==> src/rtl/dmem_arbiter_if.sv <==
// Bundle of the two requester ports and the memory-side bus of dmem_arbiter.
// The arbiter uses the slave view; requesters and memory use the master view.
interface dmem_arbiter_if #(
   parameter int ADDR_W = 32,
   parameter int DATA_W = 32
);
   logic              p0_req,   p1_req;
   logic              p0_we,    p1_we;
   logic              p0_lock,  p1_lock;
   logic [ADDR_W-1:0] p0_addr,  p1_addr;
   logic [DATA_W-1:0] p0_wdata, p1_wdata;
   logic              p0_gnt,   p1_gnt;
   logic              p0_rvalid, p1_rvalid;
   logic [DATA_W-1:0] p0_rdata, p1_rdata;
   logic [ADDR_W-1:0] mem_A;
   logic [DATA_W-1:0] mem_WD;
   logic              mem_WE;
   logic [DATA_W-1:0] mem_RD;
   logic              core_stall;

   modport slave (
      input  p0_req, p1_req, p0_we, p1_we, p0_lock, p1_lock,
             p0_addr, p1_addr, p0_wdata, p1_wdata, mem_RD,
      output p0_gnt, p1_gnt, p0_rvalid, p1_rvalid, p0_rdata, p1_rdata,
             mem_A, mem_WD, mem_WE, core_stall
   );

   modport master (
      output p0_req, p1_req, p0_we, p1_we, p0_lock, p1_lock,
             p0_addr, p1_addr, p0_wdata, p1_wdata, mem_RD,
      input  p0_gnt, p1_gnt, p0_rvalid, p1_rvalid, p0_rdata, p1_rdata,
             mem_A, mem_WD, mem_WE, core_stall
   );
endinterface

==> src/rtl/dmem_arbiter.sv <==
// Round-robin arbiter sharing one single-port data memory between the core (port 0)
// and a debug/loader master (port 1), with lock bursts bounded by MAX_BURST.
module dmem_arbiter #(
   parameter int ADDR_W    = 32,
   parameter int DATA_W    = 32,
   parameter int MAX_BURST = 4
) (
   input  logic           clk,
   input  logic           rst,
   dmem_arbiter_if.slave  bus
);
   localparam int            CW   = $clog2(MAX_BURST + 1);
   localparam logic [CW-1:0] MAXB = CW'(MAX_BURST);

   typedef enum logic [1:0] {IDLE, OWN0, OWN1} own_e;

   own_e              owner_q, owner_d;
   logic              last_q, last_d;
   logic [CW-1:0]     burst_q, burst_d;
   logic              rvalid0_q, rvalid0_d, rvalid1_q, rvalid1_d;
   logic [DATA_W-1:0] rdata0_q, rdata0_d, rdata1_q, rdata1_d;

   logic g0, g1, gnt_any, gnt_we, gnt_lock;

   // Owner keeps the port until its burst is spent and the other side is waiting.
   always_comb begin
      g0 = 1'b0;
      g1 = 1'b0;
      if (owner_q == OWN0 && bus.p0_req) begin
         if (burst_q < MAXB || !bus.p1_req) g0 = 1'b1;
         else                                g1 = 1'b1;
      end else if (owner_q == OWN1 && bus.p1_req) begin
         if (burst_q < MAXB || !bus.p0_req) g1 = 1'b1;
         else                                g0 = 1'b1;
      end else if (bus.p0_req && bus.p1_req) begin
         g0 = last_q;
         g1 = !last_q;
      end else begin
         g0 = bus.p0_req;
         g1 = bus.p1_req;
      end
      // Outputs must drop while reset is held, before any clock edge.
      if (!rst) begin
         g0 = 1'b0;
         g1 = 1'b0;
      end
   end

   assign gnt_any  = g0 | g1;
   assign gnt_we   = (g0 & bus.p0_we)   | (g1 & bus.p1_we);
   assign gnt_lock = (g0 & bus.p0_lock) | (g1 & bus.p1_lock);

   assign bus.p0_gnt     = g0;
   assign bus.p1_gnt     = g1;
   assign bus.mem_WE     = gnt_we;
   assign bus.mem_A      = g0 ? bus.p0_addr  : (g1 ? bus.p1_addr  : '0);
   assign bus.mem_WD     = g0 ? bus.p0_wdata : (g1 ? bus.p1_wdata : '0);
   assign bus.core_stall = rst & bus.p0_req & ~g0;
   assign bus.p0_rvalid  = rvalid0_q;
   assign bus.p1_rvalid  = rvalid1_q;
   assign bus.p0_rdata   = rdata0_q;
   assign bus.p1_rdata   = rdata1_q;

   always_comb begin
      last_d  = last_q;
      owner_d = IDLE;
      burst_d = '0;
      if (gnt_any) begin
         last_d = g1;
         if (gnt_lock) begin
            owner_d = g1 ? OWN1 : OWN0;
            if (owner_q == owner_d)
               burst_d = (burst_q == MAXB) ? MAXB : burst_q + 1'b1;
            else
               burst_d = CW'(1);
         end
      end
      rvalid0_d = g0 & ~bus.p0_we;
      rvalid1_d = g1 & ~bus.p1_we;
      rdata0_d  = rvalid0_d ? bus.mem_RD : rdata0_q;
      rdata1_d  = rvalid1_d ? bus.mem_RD : rdata1_q;
   end

   always_ff @(posedge clk or negedge rst) begin
      if (!rst) begin
         owner_q   <= IDLE;
         last_q    <= 1'b1;
         burst_q   <= '0;
         rvalid0_q <= 1'b0;
         rvalid1_q <= 1'b0;
         rdata0_q  <= '0;
         rdata1_q  <= '0;
      end else begin
         owner_q   <= owner_d;
         last_q    <= last_d;
         burst_q   <= burst_d;
         rvalid0_q <= rvalid0_d;
         rvalid1_q <= rvalid1_d;
         rdata0_q  <= rdata0_d;
         rdata1_q  <= rdata1_d;
      end
   end
endmodule

==> src/flat_wrapper.sv <==
// flat-port wrapper written by rule: the top's interface ports become plain ports
module dmem_arbiter_flat 
#(
   parameter int ADDR_W    = 32,
   parameter int DATA_W    = 32,
   parameter int MAX_BURST = 4
)
  (clk, rst, bus_p0_req, bus_p1_req, bus_p0_we, bus_p1_we, bus_p0_lock, bus_p1_lock, bus_p0_addr, bus_p1_addr, bus_p0_wdata, bus_p1_wdata, bus_mem_RD, bus_p0_gnt, bus_p1_gnt, bus_p0_rvalid, bus_p1_rvalid, bus_p0_rdata, bus_p1_rdata, bus_mem_A, bus_mem_WD, bus_mem_WE, bus_core_stall);
  dmem_arbiter_if #(.ADDR_W(ADDR_W), .DATA_W(DATA_W)) bus_i ();
  input  logic clk;
  input  logic rst;
  input wire logic [$bits(bus_i.p0_req)-1:0] bus_p0_req;
  input wire logic [$bits(bus_i.p1_req)-1:0] bus_p1_req;
  input wire logic [$bits(bus_i.p0_we)-1:0] bus_p0_we;
  input wire logic [$bits(bus_i.p1_we)-1:0] bus_p1_we;
  input wire logic [$bits(bus_i.p0_lock)-1:0] bus_p0_lock;
  input wire logic [$bits(bus_i.p1_lock)-1:0] bus_p1_lock;
  input wire logic [$bits(bus_i.p0_addr)-1:0] bus_p0_addr;
  input wire logic [$bits(bus_i.p1_addr)-1:0] bus_p1_addr;
  input wire logic [$bits(bus_i.p0_wdata)-1:0] bus_p0_wdata;
  input wire logic [$bits(bus_i.p1_wdata)-1:0] bus_p1_wdata;
  input wire logic [$bits(bus_i.mem_RD)-1:0] bus_mem_RD;
  output wire logic [$bits(bus_i.p0_gnt)-1:0] bus_p0_gnt;
  output wire logic [$bits(bus_i.p1_gnt)-1:0] bus_p1_gnt;
  output wire logic [$bits(bus_i.p0_rvalid)-1:0] bus_p0_rvalid;
  output wire logic [$bits(bus_i.p1_rvalid)-1:0] bus_p1_rvalid;
  output wire logic [$bits(bus_i.p0_rdata)-1:0] bus_p0_rdata;
  output wire logic [$bits(bus_i.p1_rdata)-1:0] bus_p1_rdata;
  output wire logic [$bits(bus_i.mem_A)-1:0] bus_mem_A;
  output wire logic [$bits(bus_i.mem_WD)-1:0] bus_mem_WD;
  output wire logic [$bits(bus_i.mem_WE)-1:0] bus_mem_WE;
  output wire logic [$bits(bus_i.core_stall)-1:0] bus_core_stall;
  assign bus_i.p0_req = bus_p0_req;
  assign bus_i.p1_req = bus_p1_req;
  assign bus_i.p0_we = bus_p0_we;
  assign bus_i.p1_we = bus_p1_we;
  assign bus_i.p0_lock = bus_p0_lock;
  assign bus_i.p1_lock = bus_p1_lock;
  assign bus_i.p0_addr = bus_p0_addr;
  assign bus_i.p1_addr = bus_p1_addr;
  assign bus_i.p0_wdata = bus_p0_wdata;
  assign bus_i.p1_wdata = bus_p1_wdata;
  assign bus_i.mem_RD = bus_mem_RD;
  assign bus_p0_gnt = bus_i.p0_gnt;
  assign bus_p1_gnt = bus_i.p1_gnt;
  assign bus_p0_rvalid = bus_i.p0_rvalid;
  assign bus_p1_rvalid = bus_i.p1_rvalid;
  assign bus_p0_rdata = bus_i.p0_rdata;
  assign bus_p1_rdata = bus_i.p1_rdata;
  assign bus_mem_A = bus_i.mem_A;
  assign bus_mem_WD = bus_i.mem_WD;
  assign bus_mem_WE = bus_i.mem_WE;
  assign bus_core_stall = bus_i.core_stall;
  dmem_arbiter #(.ADDR_W(ADDR_W), .DATA_W(DATA_W), .MAX_BURST(MAX_BURST)) u_core (.clk(clk), .rst(rst), .bus(bus_i));
endmodule
==> config.mk <==
export PLATFORM = asap7
export DESIGN_NAME = dmem_arbiter_flat
export DESIGN_NICKNAME = d
export VERILOG_FILES = /design/src/rtl/dmem_arbiter_if.sv /design/src/rtl/dmem_arbiter.sv /design/src/flat_wrapper.sv
export SDC_FILE = /design/constraint.sdc
export NUM_CORES = 1
export LEC_CHECK = 0
export ABC_AREA = 0
export ABC_CLOCK_PERIOD_IN_PS = 554
export BUFFER_PORTS_ARGS = -buffer_cell BUFx4_ASAP7_75t_R
export CAP_MARGIN = 0
export CORE_MARGIN = 1.5
export CORE_UTILIZATION = 46
export CORNER = TC
export DETAILED_ROUTE_END_ITERATION = 10
export PLACE_DENSITY = 0.92
export SLEW_MARGIN = 20
export SYNTH_ARGS = -nofsm -noshare
export SYNTH_HDL_FRONTEND = slang
export SYNTH_SLANG_ARGS = --single-unit
export TNS_END_PERCENT = 20
==> constraint.sdc <==
# times in ps, capacitances in fF
create_clock -name clk -period 554 [get_ports clk]
set_clock_uncertainty 5 [all_clocks]
set_input_delay 27.7 -clock clk [delete_from_list [all_inputs] [get_ports clk]]
set_output_delay 27.7 -clock clk [all_outputs]
set_load 1 [all_outputs]
==> results of run 1 <==
-- worst reg2reg max path: stages (launching register included) --
cell	delay, ps
DFFASRHQNx1	82
AND2x2	33
AO33x2	44
OR5x2	98
INVx3	75
AO21x2	56
-- cell usage in the layout, fill, tap and decap left out, types with 2 or more instances in the layout --
cell type      n
OA211x2        2
OR4x1         34
BUFx4        310
INVx2          3
NOR2x1         2
BUFx3          4
INVx1         73
BUFx8          2
BUFx16f        2
AND2x2        37
TIEHIx1       72
DFFASRHQNx1   72
AO21x1        25
AND4x1         3
BUFx2         36
NAND2x1        2
INVx3          2
AND3x1         3
AO22x1        23
OR3x1          2
AO22x2        42
OA21x2        33
AO21x2         9
-- power groups by stage --
stage / Combinational [uW] / Clock [uW] / Sequential, uW
2_1_floorplan: 123 / 0 / 192
3_3_place_gp: 245 / 0 / 193
3_5_place_dp: 248 / 0 / 194
4_1_cts: 254 / 98.2 / 190
5_1_grt: 266 / 104 / 192
6_report: 256 / 98.9 / 190
-- state kept, by name, summed over array words and instances, names as in the netlist --
name                  count
u_core.burst_q            3
u_core.bus.p1_rdata      32
u_core.bus.p0_rvalid      1
u_core.owner_q            2
u_core.bus.p0_rdata      32
u_core.last_q             1
u_core.bus.p1_rvalid      1
-- per-layer routing --
| layer | track usage (%) | vias up | part of all wire (%) |
|---|---|---|---|
| M4 | 8.38 | 140 | 17 |
| M2 | 23.7 | 3056 | 30 |
| M7 | 0 | - | 0 |
| M1 | - | 2133 | - |
| M3 | 23.8 | 629 | 44 |
| M5 | 7.05 | 2 | 9.2 |
| M6 | 0 | 2 | 0 |
-- repair_timing --
item	CTS	global route
endpoints found under the hold margin	34	17
gates resized for setup	0	0
setup buffers	0	0
hold buffers	34	1
-- path summary, 6_finish.rpt --
check / endpoint / cells after the start / start
hold / removal: u_core.bus.p1_rdata[14]$_DFFE_PN0P_ / 3 / bus_mem_RD[14]
max in group asynchronous: u_core.burst_q[2]$_DFF_PN0_ / 5 / rst
min in group asynchronous: u_core.owner_q[1]$_DFF_PN0_ / 3 / rst
setup reg to reg: u_core.bus.p1_rdata[29]$_DFFE_PN0P_ / 5 / u_core.owner_q[0]$_DFF_PN0_
hold reg to reg: u_core.bus.p0_rdata[12]$_DFFE_PN0P_ / 2 / u_core.bus.p0_rdata[12]$_DFFE_PN0P_
setup / recovery: bus_mem_WD[11] / 6 / u_core.owner_q[0]$_DFF_PN0_
-- kinds of logic (layout without fill, tap and decap cells) --
group,after synthesis,after routing,synth area share [%]
other,1,72,0.0734
XOR/XNOR,1,1,0.269
AND/OR/NAND/NOR,89,89,14.6
AO/OA/AOI/OAI,138,138,27.5
buffers and inverters,114,434,11.7
flip-flops,72,72,45.8
-- stage by stage --
step	instances	util [%]	area [um2]	setup slack, ps	hold WS [ps]
global route	888	77.6	97.4	38.0	0.105
floorplan	486	-	62.7	235	-3.97
CTS	885	77.0	96.7	63.9	2.53
detailed placement	837	73.8	92.7	134	55.4
global placement	837	73.8	92.7	143	55.1
finish	888	77.6	97.4	46.9	2.16
-- final cells by class --
cell class / instances / area, um2
clock buffers: 12 / 1.34
clock inverters: 2 / 0.190
fillers: 530 / 28.1
inverters: 78 / 3.51
multi-input cells: 228 / 25.3
flip-flops and latches: 72 / 27.3
well taps: 82 / 2.39
tie cells: 72 / 3.15
repair buffers: 342 / 34.3
==> results_dict.tcl, run 1 <==
set metrics [dict create \
    clockBufferDepth 2 \
    wl_m3_um 986 \
    start_util_pct 47.5 \
    pwr-share-seq_pct 34.9 \
    dp_hpwl_mm 1.77 \
    synth_cells 415 \
    cp_data_arrival_time_ps 474 \
    pwr-share-comb_pct 46.9 \
    finalHoldViolCount 0 \
    cts_made_buffers 9 \
    die_h_um 14.4 \
    slew_viol_final 0 \
    cts_tree "done" \
    grt_pass1_vias 5618 \
    yosysTopAreaCell "DFFASRHQNx1" \
    tightestPinTransition_ps 231 \
    power_density_nw_per_um2 5590 \
    finalCritPeriodShare_pct 91.5 \
    grt_overflow 0 \
    status "finished clean" \
    p_clk_share_pct 18.2 \
    cp-end-kind "primary output" \
    cpPeakStageDelay_ps 83 \
    num_vias 5962 \
    antenna-diode-count 0 \
    setup_tns_ps 0 \
    track_usage_pct 12.6 \
    viasPerCell 6.71 \
    num_rows 41 \
    rsz0062_at_grt "false" \
    drtAntennaViolNets 0 \
    nets 971 \
    drtPass1Iterations 4 \
    grt_max_degree 76 \
    synth.yosys.seq_area_share_pct 45.8 \
    clk_pin_slew_worst_paths_ps 24 \
    worst_path_max_delay_cell "INVx2" \
    wl_m2_um 680 \
    grt_pass1_wl_mm 3.29 \
    htreeDepth 3 \
    drive_gt1_share_pct 60.7 \
    syn_area_um2 59.6 \
    synth_top_area_share_pct 45.8 \
    p_leak_uw 0.0822 \
    yosys_warnings 1 \
    crit_path_cell_trace "AND2x2, AO33x2, OR4x1, INVx2, AO22x1, BUFx4" \
    core_um2 126 \
    drc 0 \
    crit_buf_inv 2 \
    maxCapViolCount 0 \
    hold_path_class "in2reg" \
    dieArea_um2 207 \
    path_class "reg2out" \
    worstPathRequired_ps 521 \
    switching_share_pct 29.5 \
    io_buffers 301 \
    cts_root_buf "BUFx4" \
    synthFlopType "DFFASRHQNx1" \
    synth_common_cells "73 x INVx1, 72 x DFFASRHQNx1, 42 x AO22x2" \
    area_growth_pct 63.5 \
    synth.area.top_cells "DFFASRHQNx1 46%, AO22x2 10%, OR4x1 5.8%" \
    ir_drop_mv 1.97 \
    synth-seq-cells 72 \
    reg2reg_slack_ps 145 \
    cp_max_fo 69 \
    yosysMostFrequentCell "INVx1" \
    ios 302 \
    syn_avg_cell_area_um2 0.144 \
    power.internal_uw 384 \
    max-slew-margin-rel_pct 27.7 \
    routed_wl_mm 2.26 \
    setup_viol_count_final 0 \
    dieWidth_um 14.4 \
    start_kind "flip-flop" \
    drt_iter0_drc 110 \
    globalplace.congestion 0.601 \
    post_drt_wl_per_cell_um 2.54 \
    clk_latency_ps 62 \
    max_freq_mhz 1970 \
    async_reset_ff_share_pct 100 \
    fin_crit_ps 507 \
    crit_family "buffers and inverters" \
    clock-sinks 72 \
    switchingPower_uw 161 \
    wl_m4_um 379 \
    yosysUniqueCellTypes 33 \
    power_uw 545 \
]
Power figures use the tool's default switching activity.
==> run 2, diff against run 1 <==
CTS_BUF_LIST = BUFx4_ASAP7_75t_R   (was unset)
==> run 2 against run 1 <==
Maximum frequency is essentially flat. Via count grew 0.72%. Utilization is essentially flat.
==> results_dict.tcl, run 2 (synthesized netlist as in run 1, its figures left out) <==
set metrics [dict create \
    clockBufferDepth 2 \
    setup_viol_count_final 0 \
    antenna-diode-count 0 \
    drtPass1Iterations 5 \
    crit_family "buffers and inverters" \
    finalNonFillerCells 890 \
    cp_data_arrival_time_ps 474 \
    crit_path_cell_trace "AND2x2, AO33x2, OR4x1, INVx2, AO22x1, BUFx4" \
    ff2ff_path_depth 5 \
    dp.cells 837 \
    drive_gt1_share_pct 60.8 \
    start_util_pct 47.5 \
    rsz0062_at_grt "false" \
    finalCritPeriodShare_pct 91.5 \
    max_freq_mhz 1970 \
    start_kind "flip-flop" \
    p_leak_uw 0.0820 \
    core_um2 126 \
    worst_path_max_delay_cell "INVx2" \
    num_rows 41 \
    setup_tns_ps 0 \
    post_drt_wl_per_cell_um 2.52 \
    io_buffers 301 \
    path_class "reg2out" \
    reg2reg_slack_ps 150 \
    grt_pass1_wl_mm 3.30 \
    final_common_cell "BUFx4" \
    drt_iter0_drc 112 \
    hold_path_class "in2reg" \
    pwr-share-comb_pct 47.8 \
    clk_latency_ps 61 \
    worstPathRequired_ps 521 \
    dieWidth_um 14.4 \
    place_ws_ps 134 \
    final_cell_mix "311 x BUFx4, 73 x INVx1, 72 x DFFASRHQNx1, 72 x TIEHIx1, 42 x AO22x2" \
    ir_drop_mv 1.79 \
    cp_max_fo 69 \
    num_vias 6005 \
    switchingPower_uw 161 \
    die_h_um 14.4 \
    routed_wl_mm 2.25 \
    cts_resized 0 \
    finalHoldViolCount 0 \
    fin_crit_ps 507 \
    cp-end-kind "primary output" \
    cpPeakStageDelay_ps 84 \
    status "finished clean" \
    p_clk_share_pct 16.6 \
    hold_depth 3 \
    nets 973 \
    htreeDepth 3 \
    worstReg2RegStart "u_core.owner_q[0]$_DFF_PN0_" \
    globalplace.congestion 0.601 \
    track_usage_pct 12.6 \
    wl_m3_um 982 \
    setup_ws_ps 46.9 \
    power.internal_uw 374 \
    viasPerCell 6.75 \
    grt_overflow 0 \
    ios 302 \
    dp_hpwl_mm 1.77 \
    nFillCells 525 \
    pwr-share-seq_pct 35.6 \
    slew_viol_final 0 \
    clk_pin_slew_worst_paths_ps 23 \
    wl_m2_um 677 \
    whs_endpoint "u_core.bus.p1_rdata[9]$_DFFE_PN0P_" \
    max-slew-margin-rel_pct 27.1 \
    grt_max_degree 76 \
    cts_tree "done" \
    tightestPinTransition_ps 233 \
    grt_pass1_vias 5624 \
    cts_root_buf "BUFx4" \
    crit_buf_inv 2 \
    area_growth_pct 63.4 \
    drtAntennaViolNets 0 \
    min_from "bus_mem_RD[9]" \
    maxCapViolCount 0 \
    wl_m4_um 373 \
    drc 0 \
    dieArea_um2 207 \
    clock-sinks 72 \
    power_density_nw_per_um2 5500 \
    cts_made_buffers 9 \
    r2r-end "u_core.bus.p1_rdata[23]$_DFFE_PN0P_" \
    switching_share_pct 30.0 \
]
run 2: changes by cell type in the layout (fill, tap and decap cells not counted):
cell,previous run,this run
BUFx8,2,0
BUFx4,310,311
BUFx2,36,37
INVx2,3,5
run 2: what timing repair did:
action | 4_1_cts | 5_1_grt
endpoints found under the hold margin | 34 | 5
setup buffers | 0 | 0
hold buffers | 34 | 3
setup endpoints to repair | 0 | 0
run 2: cell type report:
type                       instances  area (um2)  share of cell area, %
sequential                        72        27.3                   28.0
tap                               82        2.39                   2.46
tie                               72        3.15                   3.24
inverter                          78        3.51                   3.61
clock buffer                      10        1.02                   1.05
timing repair buffer             344        34.4                   35.4
clock inverter                     4       0.306                  0.315
multi-input combinational        228        25.3                   25.9
run 2: worst max path at each step:
| stage | from | to | cells past startpoint |
|---|---|---|---|
| 5_1_grt | u_core.owner_q[0]$_DFF_PN0_ | bus_mem_WD[11] | 6 |
| 3_5_place_dp | u_core.owner_q[0]$_DFF_PN0_ | bus_mem_WD[11] | 6 |
| 3_3_place_gp | u_core.owner_q[0]$_DFF_PN0_ | bus_mem_WD[11] | 6 |
| 6_report | u_core.owner_q[0]$_DFF_PN0_ | bus_mem_WD[11] | 6 |
| 2_1_floorplan | u_core.owner_q[0]$_DFF_PN0_ | bus_mem_A[14] | 7 |
| 4_1_cts | u_core.owner_q[0]$_DFF_PN0_ | bus_mem_WD[11] | 6 |
run 2: worst reg2reg max path, delay by kind of cell (launching register included):
kind | cells | stage delay [ps]
simple gates | 2 | 137
flops | 1 | 82
compound gates | 2 | 90
buf+inv | 1 | 75
run 2: per-stage QoR:
stage               cell area [um2]  hold slack [ps]  utilization, %  power (uW)
finish                         97.3             3.97            77.5         535
global route                   97.3            0.496            77.5         553
CTS                            96.5             2.53            76.9         533
detailed placement             92.7             55.4            73.8         442
global placement               92.7             55.1            73.8         439
floorplan                      62.7            -3.97               -         315
run 2: power by group through the flow:
| stage | Combinational (uW) | Sequential (uW) | Clock, uW |
|---|---|---|---|
| floorplan | 123 | 192 | 0 |
| global placement | 245 | 193 | 0 |
| detailed placement | 248 | 194 | 0 |
| CTS | 254 | 190 | 89.1 |
| global route | 267 | 192 | 94.2 |
| finish | 256 | 190 | 88.8 |
run 2: routing by layer:
layer	share of wire, %	track usage [%]	up-vias
M6	0	0	2
M2	30	23.8	3092
M1	-	-	2137
M5	9.5	7.06	2
M7	0	0	-
M3	44	23.8	628
M4	17	8.22	144
==> run 3, diff against run 2 <==
PLACE_DENSITY = 0.84   (was 0.92)
==> run 3 against run 2 <==
Final cell count grew 1.2%. Critical path depth rose by 1. Hold slack got worse by 0.61 ps. Final area grew 0.42%. Largest cell class unchanged.
==> results_dict.tcl, run 3 (synthesized netlist as in run 1, its figures left out) <==
set metrics [dict create \
    final_cell_mix "310 x BUFx4, 73 x INVx1, 72 x DFFASRHQNx1, 72 x TIEHIx1, 47 x BUFx2" \
    p_clk_share_pct 17.5 \
    clockBufferDepth 2 \
    crit_family "buffers and inverters" \
    cts_made_buffers 9 \
    cts_tree "done" \
    power_density_nw_per_um2 5520 \
    cts_resized 0 \
    power.internal_uw 374 \
    dieWidth_um 14.4 \
    worst_path_max_delay_cell "DFFASRHQNx1" \
    post_drt_wl_per_cell_um 2.47 \
    viasPerCell 6.67 \
    clk_latency_ps 64 \
    start_kind "flip-flop" \
    switching_share_pct 30.7 \
    rsz0062_at_grt "false" \
    grt_pass1_wl_mm 3.26 \
    switchingPower_uw 166 \
    drtPass1Iterations 4 \
    busiest_layer "M3" \
    finalHoldViolCount 0 \
    min_from "bus_mem_RD[8]" \
    crit_path_cell_trace "AND2x2, AO33x2, OR4x1, INVx2, BUFx6f, AO22x1, BUFx4" \
    path_class "reg2out" \
    finalCritPeriodShare_pct 83.3 \
    cp_max_fo 58 \
    nets 982 \
    die_h_um 14.4 \
    crit_buf_inv 3 \
    hold_path_class "in2reg" \
    grt_max_degree 75 \
    drive_gt1_share_pct 61.3 \
    setup_viol_count_final 0 \
    tightestPinTransition_ps 215 \
    cpPeakStageDelay_ps 82 \
    htreeDepth 3 \
    hold_depth 3 \
    fin_crit_ps 462 \
    worstPathRequired_ps 521 \
    ff2ff_path_depth 5 \
    m2_usage_pct 23.5 \
    m3_usage_pct 25.0 \
    gr-usage-m4_pct 8.41 \
    grt_pass1_vias 5555 \
    p_leak_uw 0.0821 \
    start_util_pct 47.5 \
    startpoint "u_core.owner_q[0]$_DFF_PN0_" \
    pwr-share-seq_pct 35.2 \
    worst-path-stages 7 \
    cp-end-kind "primary output" \
    power_uw 540 \
    cp_data_arrival_time_ps 429 \
    area_growth_pct 64.1 \
    globalplace.congestion 0.617 \
    postCtsSetupBuffers 0 \
    maxCapViolCount 0 \
    drt_iter0_drc 87 \
    ir_drop_mv 1.79 \
    status "finished clean" \
    track_usage_pct 12.5 \
    max-slew-margin-rel_pct 32.8 \
    final_core_util_pct 77.9 \
    core_um2 126 \
    ios 302 \
    setup_tns_ps 0 \
    hold_buffers 34 \
    dp_hpwl_mm 1.72 \
    final_common_cell "BUFx4" \
    clk_pin_slew_worst_paths_ps 24 \
    dieArea_um2 207 \
    antenna-diode-count 0 \
    worstReg2RegStart "u_core.owner_q[0]$_DFF_PN0_" \
    pwr-share-comb_pct 47.2 \
    cts_root_buf "BUFx4" \
    io_buffers 301 \
    routed_wl_mm 2.23 \
    drc 0 \
    grt_overflow 0 \
    drtAntennaViolNets 0 \
    num_rows 41 \
    slew_viol_final 0 \
    whs_ps 3.37 \
    num_vias 6013 \
    max_freq_mhz 2170 \
    clock-sinks 72 \
]
-- run 3: changes by cell type in the layout (fill, tap and decap cells not counted) --
| cell | before | now |
|---|---|---|
| INVx6 | 0 | 2 |
| BUFx6f | 0 | 1 |
| BUFx4 | 311 | 310 |
| BUFx16f | 2 | 0 |
| BUFx2 | 37 | 47 |
| INVx3 | 2 | 4 |
| INVx5 | 1 | 0 |
-- run 3: stage by stage --
step,setup slack (ps),cells,cell area (um2)
global route,85.5,901,97.7
finish,92.3,901,97.7
detailed placement,161,838,92.8
CTS,102,888,96.8
floorplan,235,486,62.7
global placement,167,838,92.8
-- run 3: layout make-up --
class | count | area, um2
repair buffers | 353 | 34.6
clock inverters | 7 | 0.583
flip-flops and latches | 72 | 27.3
clock buffers | 9 | 0.919
fillers | 580 | 27.8
tie cells | 72 | 3.15
well taps | 82 | 2.39
multi-input cells | 228 | 25.3
inverters | 78 | 3.51
-- run 3: worst reg2reg max path, stage delays in order (launching register included) --
cell,delay [ps]
DFFASRHQNx1,82
AND2x2,32
AO33x2,43
OR5x2,102
INVx3,72
AO21x1,46
-- run 3: final timing paths --
kind	to	slack (ps)
max in group asynchronous	u_core.last_q$_DFFE_PN1P_	428
worst max register to register	u_core.bus.p1_rdata[17]$_DFFE_PN0P_	156
min in group asynchronous	u_core.burst_q[2]$_DFF_PN0_	25
worst min-delay path	u_core.bus.p1_rdata[8]$_DFFE_PN0P_	3
worst max-delay path	bus_mem_WD[11]	92
worst min register to register	u_core.bus.p0_rdata[20]$_DFFE_PN0P_	67
-- run 3: per-layer routing --
layer	wire length (um)	part of all wire, %
M2	658	30
M3	1050	47
M4	376	17
M5	148	6.6
M6	0	0
M7	0	0
-- run 3: power by group through the flow --
stage / Combinational, uW / Sequential (uW) / Clock [uW]
after floorplan: 123 / 192 / 0
after global placement: 246 / 194 / 0
after detailed placement: 248 / 194 / 0
after CTS: 254 / 190 / 93.8
after global routing: 266 / 192 / 99.2
final: 255 / 190 / 94.5
